===== src/rtl/otp_word_sequencer.sv =====
// Byte-to-word packer that drives the one-time-pad encrypt block over a synchronized
// level start/done handshake and presents results (or bypassed words) on a ready/valid port.
module otp_word_sequencer #(
  parameter int unsigned SYNC_STAGES    = 2,
  parameter int unsigned TIMEOUT        = 255,
  parameter int unsigned RELEASE_CYCLES = 2,
  parameter logic [7:0]  PAD_BYTE       = 8'h00
) (
  input  logic        clk,
  input  logic        reset,
  input  logic        in_valid,
  output logic        in_ready,
  input  logic [7:0]  in_byte,
  input  logic        in_last,
  input  logic        bypass,
  output logic [15:0] enc_data_o,
  output logic        enc_start_o,
  output logic        enc_passthrough_o,
  input  logic [15:0] enc_result_i,
  input  logic        enc_done_i,
  output logic        out_valid,
  input  logic        out_ready,
  output logic [15:0] out_word,
  output logic        out_last,
  output logic        err,
  input  logic        err_clr
);

  localparam int unsigned CNT_W = 8;
  localparam logic [CNT_W-1:0] CNT_TIMEOUT  = CNT_W'(TIMEOUT);
  localparam logic [CNT_W-1:0] CNT_REL_LAST = CNT_W'(RELEASE_CYCLES - 1);

  typedef enum logic [2:0] {
    ST_IDLE, ST_FILL_LO, ST_DISPATCH, ST_WAIT_ACK,
    ST_WAIT_DONE, ST_ABORT, ST_RELEASE, ST_OUTPUT
  } state_t;

  state_t                 state, state_d;
  logic [SYNC_STAGES-1:0] sync_q;
  logic                   done_sync;
  logic [CNT_W-1:0]       cnt, cnt_d;
  logic [7:0]             hi_byte, hi_byte_d, lo_byte, lo_byte_d;
  logic                   byp, byp_d, last, last_d, captured, captured_d;
  logic                   in_ready_d, enc_start_d, out_valid_d, out_last_d, err_d;
  logic [15:0]            enc_data_d, out_word_d;
  logic                   in_fire, out_fire;

  assign done_sync         = sync_q[SYNC_STAGES-1];
  assign in_fire           = in_valid & in_ready;
  assign out_fire          = out_valid & out_ready;
  assign enc_passthrough_o = 1'b0;

  // Next-state, datapath and registered-output decode
  always_comb begin
    state_d    = state;
    cnt_d      = cnt;
    hi_byte_d  = hi_byte;
    lo_byte_d  = lo_byte;
    byp_d      = byp;
    last_d     = last;
    captured_d = captured;
    enc_data_d = enc_data_o;
    out_word_d = out_word;
    out_last_d = out_last;
    err_d      = err_clr ? 1'b0 : err;

    case (state)
      ST_IDLE: begin
        if (in_fire) begin
          hi_byte_d = in_byte;
          byp_d     = bypass;
          last_d    = in_last;
          if (in_last) begin
            lo_byte_d = PAD_BYTE;
            state_d   = ST_DISPATCH;
          end else begin
            state_d   = ST_FILL_LO;
          end
        end
      end
      ST_FILL_LO: begin
        if (in_fire) begin
          lo_byte_d = in_byte;
          last_d    = last | in_last;
          state_d   = ST_DISPATCH;
        end
      end
      ST_DISPATCH: begin
        captured_d = 1'b0;
        if (byp) begin
          out_word_d = {hi_byte, lo_byte};
          out_last_d = last;
          state_d    = ST_OUTPUT;
        end else begin
          enc_data_d = {hi_byte, lo_byte};
          cnt_d      = '0;
          state_d    = ST_WAIT_ACK;
        end
      end
      ST_WAIT_ACK: begin
        if (!done_sync) begin
          cnt_d   = '0;
          state_d = ST_WAIT_DONE;
        end else if (cnt == CNT_TIMEOUT) begin
          err_d   = 1'b1;
          state_d = ST_ABORT;
        end else begin
          cnt_d   = cnt + CNT_W'(1);
        end
      end
      ST_WAIT_DONE: begin
        if (done_sync) begin
          out_word_d = enc_result_i;
          out_last_d = last;
          captured_d = 1'b1;
          cnt_d      = '0;
          state_d    = ST_RELEASE;
        end else if (cnt == CNT_TIMEOUT) begin
          err_d   = 1'b1;
          state_d = ST_ABORT;
        end else begin
          cnt_d   = cnt + CNT_W'(1);
        end
      end
      ST_ABORT: begin
        err_d      = 1'b1;
        captured_d = 1'b0;
        cnt_d      = '0;
        state_d    = ST_RELEASE;
      end
      ST_RELEASE: begin
        if (cnt == CNT_REL_LAST) begin
          cnt_d   = '0;
          state_d = captured ? ST_OUTPUT : ST_IDLE;
        end else begin
          cnt_d   = cnt + CNT_W'(1);
        end
      end
      ST_OUTPUT: begin
        if (out_fire) state_d = ST_IDLE;
      end
      default: state_d = ST_IDLE;
    endcase

    // Outputs are decoded from the upcoming state so they flip on the transition edge
    in_ready_d  = (state_d == ST_IDLE) || (state_d == ST_FILL_LO);
    enc_start_d = (state_d == ST_WAIT_ACK) || (state_d == ST_WAIT_DONE) || (state_d == ST_ABORT);
    out_valid_d = (state_d == ST_OUTPUT);
  end

  always_ff @(posedge clk or posedge reset) begin
    if (reset) begin
      state       <= ST_IDLE;
      sync_q      <= '0;
      cnt         <= '0;
      hi_byte     <= '0;
      lo_byte     <= '0;
      byp         <= 1'b0;
      last        <= 1'b0;
      captured    <= 1'b0;
      in_ready    <= 1'b0;
      enc_data_o  <= '0;
      enc_start_o <= 1'b0;
      out_valid   <= 1'b0;
      out_word    <= '0;
      out_last    <= 1'b0;
      err         <= 1'b0;
    end else begin
      state       <= state_d;
      sync_q      <= {sync_q[SYNC_STAGES-2:0], enc_done_i};
      cnt         <= cnt_d;
      hi_byte     <= hi_byte_d;
      lo_byte     <= lo_byte_d;
      byp         <= byp_d;
      last        <= last_d;
      captured    <= captured_d;
      in_ready    <= in_ready_d;
      enc_data_o  <= enc_data_d;
      enc_start_o <= enc_start_d;
      out_valid   <= out_valid_d;
      out_word    <= out_word_d;
      out_last    <= out_last_d;
      err         <= err_d;
    end
  end

endmodule

===== config.mk =====
export PLATFORM = asap7
export DESIGN_NAME = otp_word_sequencer
export DESIGN_NICKNAME = d
export VERILOG_FILES = /design/src/rtl/otp_word_sequencer.sv
export SDC_FILE = /design/constraint.sdc
export NUM_CORES = 1
export LEC_CHECK = 0
export BUFFER_PORTS_ARGS = -buffer_cell BUFx2_ASAP7_75t_R
export CAP_MARGIN = 20
export CORE_MARGIN = 1.2
export CORE_UTILIZATION = 61
export CORNER = TC
export CTS_CLUSTER_SIZE = 8
export DETAILED_ROUTE_END_ITERATION = 12
export PLACE_DENSITY_LB_ADDON = 0.3
export RECOVER_POWER = 25
export SYNTH_ARGS = -nofsm -noshare
export SYNTH_HDL_FRONTEND = slang
export SYNTH_SLANG_ARGS = --single-unit

===== constraint.sdc =====
# times in ps, capacitances in fF
create_clock -name clk -period 720 [get_ports clk]
set_input_delay 216 -clock clk [delete_from_list [all_inputs] [get_ports clk]]
set_output_delay 216 -clock clk [all_outputs]
set_load 2 [all_outputs]

==> results of run 1 <==
==> cell type report <==
class / count / area, µm² / share of cell area
clock buffer: 11 / 1.01 / 0.0159
clock inverter: 5 / 0.408 / 0.00644
inverter: 66 / 2.92 / 0.0460
multi-input combinational: 229 / 22.7 / 0.358
sequential: 69 / 26.2 / 0.412
tap: 68 / 1.98 / 0.0313
tie: 70 / 3.06 / 0.0483
timing repair buffer: 71 / 5.21 / 0.0821
==> state kept, by name (all words and copies together), names as in the netlist, 2 cells and up <==
name        count
cnt             8
out_word       16
enc_data_o     16
hi_byte         8
lo_byte         8
sync_q          2
state           3
==> cells by family after synthesis <==
kind of cell           after synthesis  synth area share
and+or+nand+nor                    116             0.202
AOI/OAI and AO/OA                  113             0.223
buffers and inverters               84            0.0830
DFF                                 69             0.490
other                                2           0.00164
==> power groups by stage <==
stage / registers (mW) / logic, mW / clock network, mW
final: 0.231 / 0.305 / 0.0669
after global routing: 0.234 / 0.321 / 0.0713
after CTS: 0.230 / 0.305 / 0.0677
after detailed placement: 0.234 / 0.304 / 0
after global placement: 0.234 / 0.298 / 0
after floorplan: 0.221 / 0.265 / 0
==> layer usage <==
layer / wire, µm / part of all wire
M7: 0 / 0
M5: 52 / 0.051
M2: 336 / 0.33
M3: 509 / 0.50
M4: 111 / 0.11
M6: 0 / 0
==> worst reg2reg max path: stages, from the launching register on <==
cell	delay (ps)
DFFASRHQNx1	113
INVx1	53
OR3x1	38
AO21x1	73
BUFx3	64
NAND2x1	19
OA21x2	23
==> metrics by stage <==
step                 util  cells
finish              0.744    589
global route        0.744    589
CTS                 0.744    589
detailed placement  0.728    573
global placement    0.728    573
floorplan               -    452
==> final timing paths <==
path | start | to | slack [ps] | depth (start not counted)
worst min-delay path | sync_q[0] | sync_q[1] | 46 | 1
worst min register to register | sync_q[0] | sync_q[1] | 46 | 1
max in group asynchronous | reset | out_word[0] | 367 | 3
worst max register to register | state[1] | out_word[8] | 320 | 6
worst max-delay path | state[1] | out_word[8] | 320 | 6
min in group asynchronous | reset | enc_data_o[5] | 184 | 2
==> cells in the final DEF, fill, tap and decap left out, types with 4 or more instances in the layout <==
cell         instances
BUFx2               78
DFFASRHQNx1         69
TIEHIx1             69
INVx1               64
NAND2x1             59
OA21x2              56
AO21x1              26
AND3x1              16
OAI21x1             15
NOR2x1              13
OR3x1                9
OR4x1                5
AND2x2               4
OAI22x1              4
==> impl_metrics.py, run 1 <==
metrics = {
    "status": {
        "status": "finished, final reports clean",
    },
    "timing": {
        "fmax_ghz": 2.50,
        "hold_ws_ps": 46.3,
        "setup-tns-final_ps": 0,
        "finalSetupViolCount": 0,
        "post-route-period-util": 0.555,
        "finalClockSkew_ps": 6.29,
        "final_max_slew_viol_count": 0,
        "worst_pin_slew_ps": 220,
        "relSlewSlack": 0.312,
        "min_period_ps": 400,
        "rsz0062_at_grt": "no",
        "hold_viol": 0,
        "timing.final.ws_setup_ps": 320,
    },
    "synthesis": {
        "synthDistinctLibCells": 31,
        "seq_area_frac_synth": 0.490,
        "avgSynthCellArea_um2": 0.139,
        "syn_inst": 384,
        "synth_warnings": 1,
        "netlist_area_um2": 53.4,
        "netlist_top_cells_area": "DFFASRHQNx1, OA21x2, NAND2x1",
        "synthFlopType": "DFFASRHQNx1",
        "synthDominantCellAreaShare": 0.490,
        "yosys.cell_count.top_type": "DFFASRHQNx1",
        "synth_seq_cells": 69,
        "synth_common_cells": "DFFASRHQNx1, INVx1, NAND2x1, OA21x2, AO21x1",
        "async_reset_ff_frac": 1.00,
        "synth_top_area_cell": "DFFASRHQNx1",
    },
    "placement": {
        "dpl_cell_area_um2": 62.1,
        "place_congestion": 0.559,
        "io_buffers": 68,
        "dp_worst_setup_slack_ps": 319,
        "dp_hpwl_um": 764,
    },
    "power_and_ir_drop": {
        "comb_power_share": 0.506,
        "power_density_nw_per_um2": 9500,
        "power_uw": 603,
        "power_frac_seq": 0.383,
        "p_leak_nw": 42.0,
        "intPower_uw": 357,
        "vdd_ir_drop_max_uv": 2500,
        "p_sw_frac": 0.408,
        "p_clk_frac": 0.111,
        "switching_power_uw": 246,
    },
    "global_route": {
        "grt.overflow.total": 0,
        "grt_start_max_net_pins": 52,
        "gr-usage-m3": 0.194,
        "grtUsagem4": 0.0259,
        "use_m2": 0.196,
        "grt_usage": 0.0920,
        "top_usage_layer": "M2",
        "grt_pass1_wl_um": 1660,
        "grt_pass1_vias": 3600,
    },
    "cells_and_area": {
        "antenna_cells": 0,
        "nNetsFinal": 548,
        "drive_above_1_share": 0.299,
        "finalInstanceArea_um2": 63.4,
        "syn_to_final_growth_pct": 18.8,
        "fill_cells": 466,
    },
    "route": {
        "route.vias.total": 3779,
        "avgViaCountPerCell": 6.42,
        "drt_iter0_drc": 110,
        "drc_errors": 0,
        "wirelength_um": 1010,
        "final_antenna_net_count": 0,
        "first_pass_iters": 2,
        "routedWlPerCell_um": 1.71,
    },
    "die": {
        "core-area_um2": 85.3,
        "die_y_um": 11.8,
        "die_area_um2": 138,
        "start_util": 0.626,
        "die_x_um": 11.8,
        "ios": 70,
        "core.rowCount": 34,
    },
    "clocking": {
        "post-cts-setup-buffers": 0,
        "cts_resized": 0,
        "insertion_delay_ps": 65,
        "htreeDepth": 3,
        "cts_buffer_depth": 2,
        "cts_hold_buf": 0,
        "clk_pin_slew_ps": 38,
        "cts_root_buffer": "BUFx2",
        "cts_tree": "done",
        "cts.sink_count": 69,
        "numCtsBuffers": 9,
    },
    "critical_path": {
        "cp_num_buf_inv": 2,
        "start_kind": "flop",
        "critPathMaxFanout": 19,
        "path_cells": "INVx1, OR3x1, AO21x1, BUFx3, NAND2x1, OA21x2",
        "critPathMaxStageDelay_ps": 113,
        "critPathRequiredTime_ps": 768,
        "cpMaxStageDelayCell": "DFFASRHQNx1",
        "crit_arrival_ps": 447,
        "cp_top_family": "flip-flops",
        "end_kind": "flop",
        "worstSetupPathType": "flop to flop",
    },
    "job": {
        "max-cap-violations": 0,
    },
    "min_path": {
        "hold_class": "flop to flop",
    },
}
No activity file was read; power rests on OpenSTA's default activity.
==> run 2, diff against run 1 <==
CORE_UTILIZATION = 57   (was 61)
clock period = 420 ps   (was 720 ps; I/O delays follow)
==> impl_metrics.py, run 2 (same netlist as run 1, synthesis figures left out) <==
metrics = {
    "min_path": {
        "hold_class": "flop to flop",
    },
    "clocking": {
        "cts_tree": "done",
        "cts_hold_buf": 0,
        "insertion_delay_ps": 66,
        "cts_buffer_depth": 2,
        "post-cts-setup-buffers": 0,
        "numCtsBuffers": 9,
        "cts.sink_count": 69,
        "htreeDepth": 3,
        "clk_pin_slew_ps": 36,
        "cts_root_buffer": "BUFx2",
        "cts_resized": 0,
    },
    "critical_path": {
        "worstSetupPathType": "flop to flop",
        "startpoint": "state[1]",
        "crit_end": "enc_data_o[15]",
        "start_kind": "flop",
        "ff2ff_path_depth": 4,
        "r2r_slack_ps": 75,
        "critPathMaxFanout": 16,
        "reg2reg_from": "state[1]",
        "crit_arrival_ps": 392,
        "end_kind": "flop",
        "critPathRequiredTime_ps": 467,
        "r2r-end": "enc_data_o[15]",
    },
    "route": {
        "routed.top_layer": "M5",
        "m4_wirelength_um": 105,
        "wl_m3_um": 484,
        "wirelength_um": 978,
        "drc_errors": 0,
        "final_antenna_net_count": 0,
        "route.vias.total": 3808,
        "first_pass_iters": 3,
        "drt-m2-wl_um": 341,
        "routedWlPerCell_um": 1.65,
        "avgViaCountPerCell": 6.43,
        "drt_iter0_drc": 101,
    },
    "timing": {
        "relSlewSlack": 0.0818,
        "min_period_ps": 345,
        "final_max_slew_viol_count": 0,
        "finalClockSkew_ps": 6.25,
        "fmax_ghz": 2.90,
        "hold_viol": 0,
        "setup-tns-final_ps": 0,
        "finalSetupViolCount": 0,
        "post-route-period-util": 0.822,
        "worst_pin_slew_ps": 294,
        "rsz0062_at_grt": "no",
    },
    "global_route": {
        "grt_pass1_wl_um": 1580,
        "grt_pass1_vias": 3377,
        "grt_start_max_net_pins": 70,
        "grt.overflow.total": 0,
        "grt_usage": 0.0820,
    },
    "die": {
        "die_y_um": 12.1,
        "start_util": 0.588,
        "core-area_um2": 90.8,
        "die_x_um": 12.1,
        "core.rowCount": 35,
        "ios": 70,
        "die_area_um2": 146,
    },
    "cells_and_area": {
        "antenna_cells": 0,
        "nNetsFinal": 549,
        "drive_above_1_share": 0.303,
        "syn_to_final_growth_pct": 19.4,
        "reg_top3": "enc_data_o x16, out_word x16",
        "final_cell_mix": "BUFx2, DFFASRHQNx1, TIEHIx1",
        "fin_util": 0.702,
        "mostFrequentLayoutCell": "BUFx2",
    },
    "power_and_ir_drop": {
        "power_mw": 1.04,
        "power_density_nw_per_um2": 16300,
        "vdd_ir_drop_max_uv": 4460,
        "p_leak_nw": 42.4,
    },
    "placement": {
        "io_buffers": 68,
        "dp_hpwl_um": 737,
        "place_congestion": 0.545,
    },
    "job": {
        "max-cap-violations": 0,
    },
    "status": {
        "status": "finished, final reports clean",
    },
}
run 2: worst min-delay path by stage:
stage / startpoint / end / depth (start not counted)
final: sync_q[0] / sync_q[1] / 1
after global routing: sync_q[0] / sync_q[1] / 1
after global placement: sync_q[0] / sync_q[1] / 1
after floorplan: sync_q[0] / sync_q[1] / 1
after CTS: sync_q[0] / sync_q[1] / 1
after detailed placement: sync_q[0] / sync_q[1] / 1
run 2: layout make-up:
cell class,count,area (µm²)
tap,70,2.04
tie,70,3.06
inverter,66,2.93
timing repair buffer,72,5.29
multi-input combinational,229,22.7
clock buffer,12,1.24
sequential,69,26.2
clock inverter,4,0.335
fill,483,27.1
run 2: metal layers:
layer,vias to the layer above,global-route usage
M7,-,0
M6,0,0
M5,0,0.0349
M4,46,0.0196
M3,262,0.157
M2,2058,0.193
M1,1442,-
run 2: critical path: stages, from the launching register on:
cell and delay (ps):
DFFASRHQNx1 110, INVx1 50, AND2x2 35, AND3x1 81, OA21x2 43
run 2: through the flow:
stage	instances	hold WS [ps]	worst slack (ps)	instance area (µm²)
2_1_floorplan	452	46.6	116	56.4
3_3_place_gp	576	47.8	92.0	62.3
3_5_place_dp	576	48.9	87.3	62.3
4_1_cts	592	42.4	80.0	63.8
5_1_grt	592	43.0	68.8	63.8
6_report	592	42.1	74.8	63.8
run 2: power breakdown:
| group | internal, mW | total (mW) | switching [mW] |
|---|---|---|---|
| sequential | 0.310 | 0.390 | 0.0795 |
| clock | 0.0538 | 0.126 | 0.0722 |
| combinational | 0.259 | 0.524 | 0.265 |
| total | 0.623 | 1.04 | 0.417 |
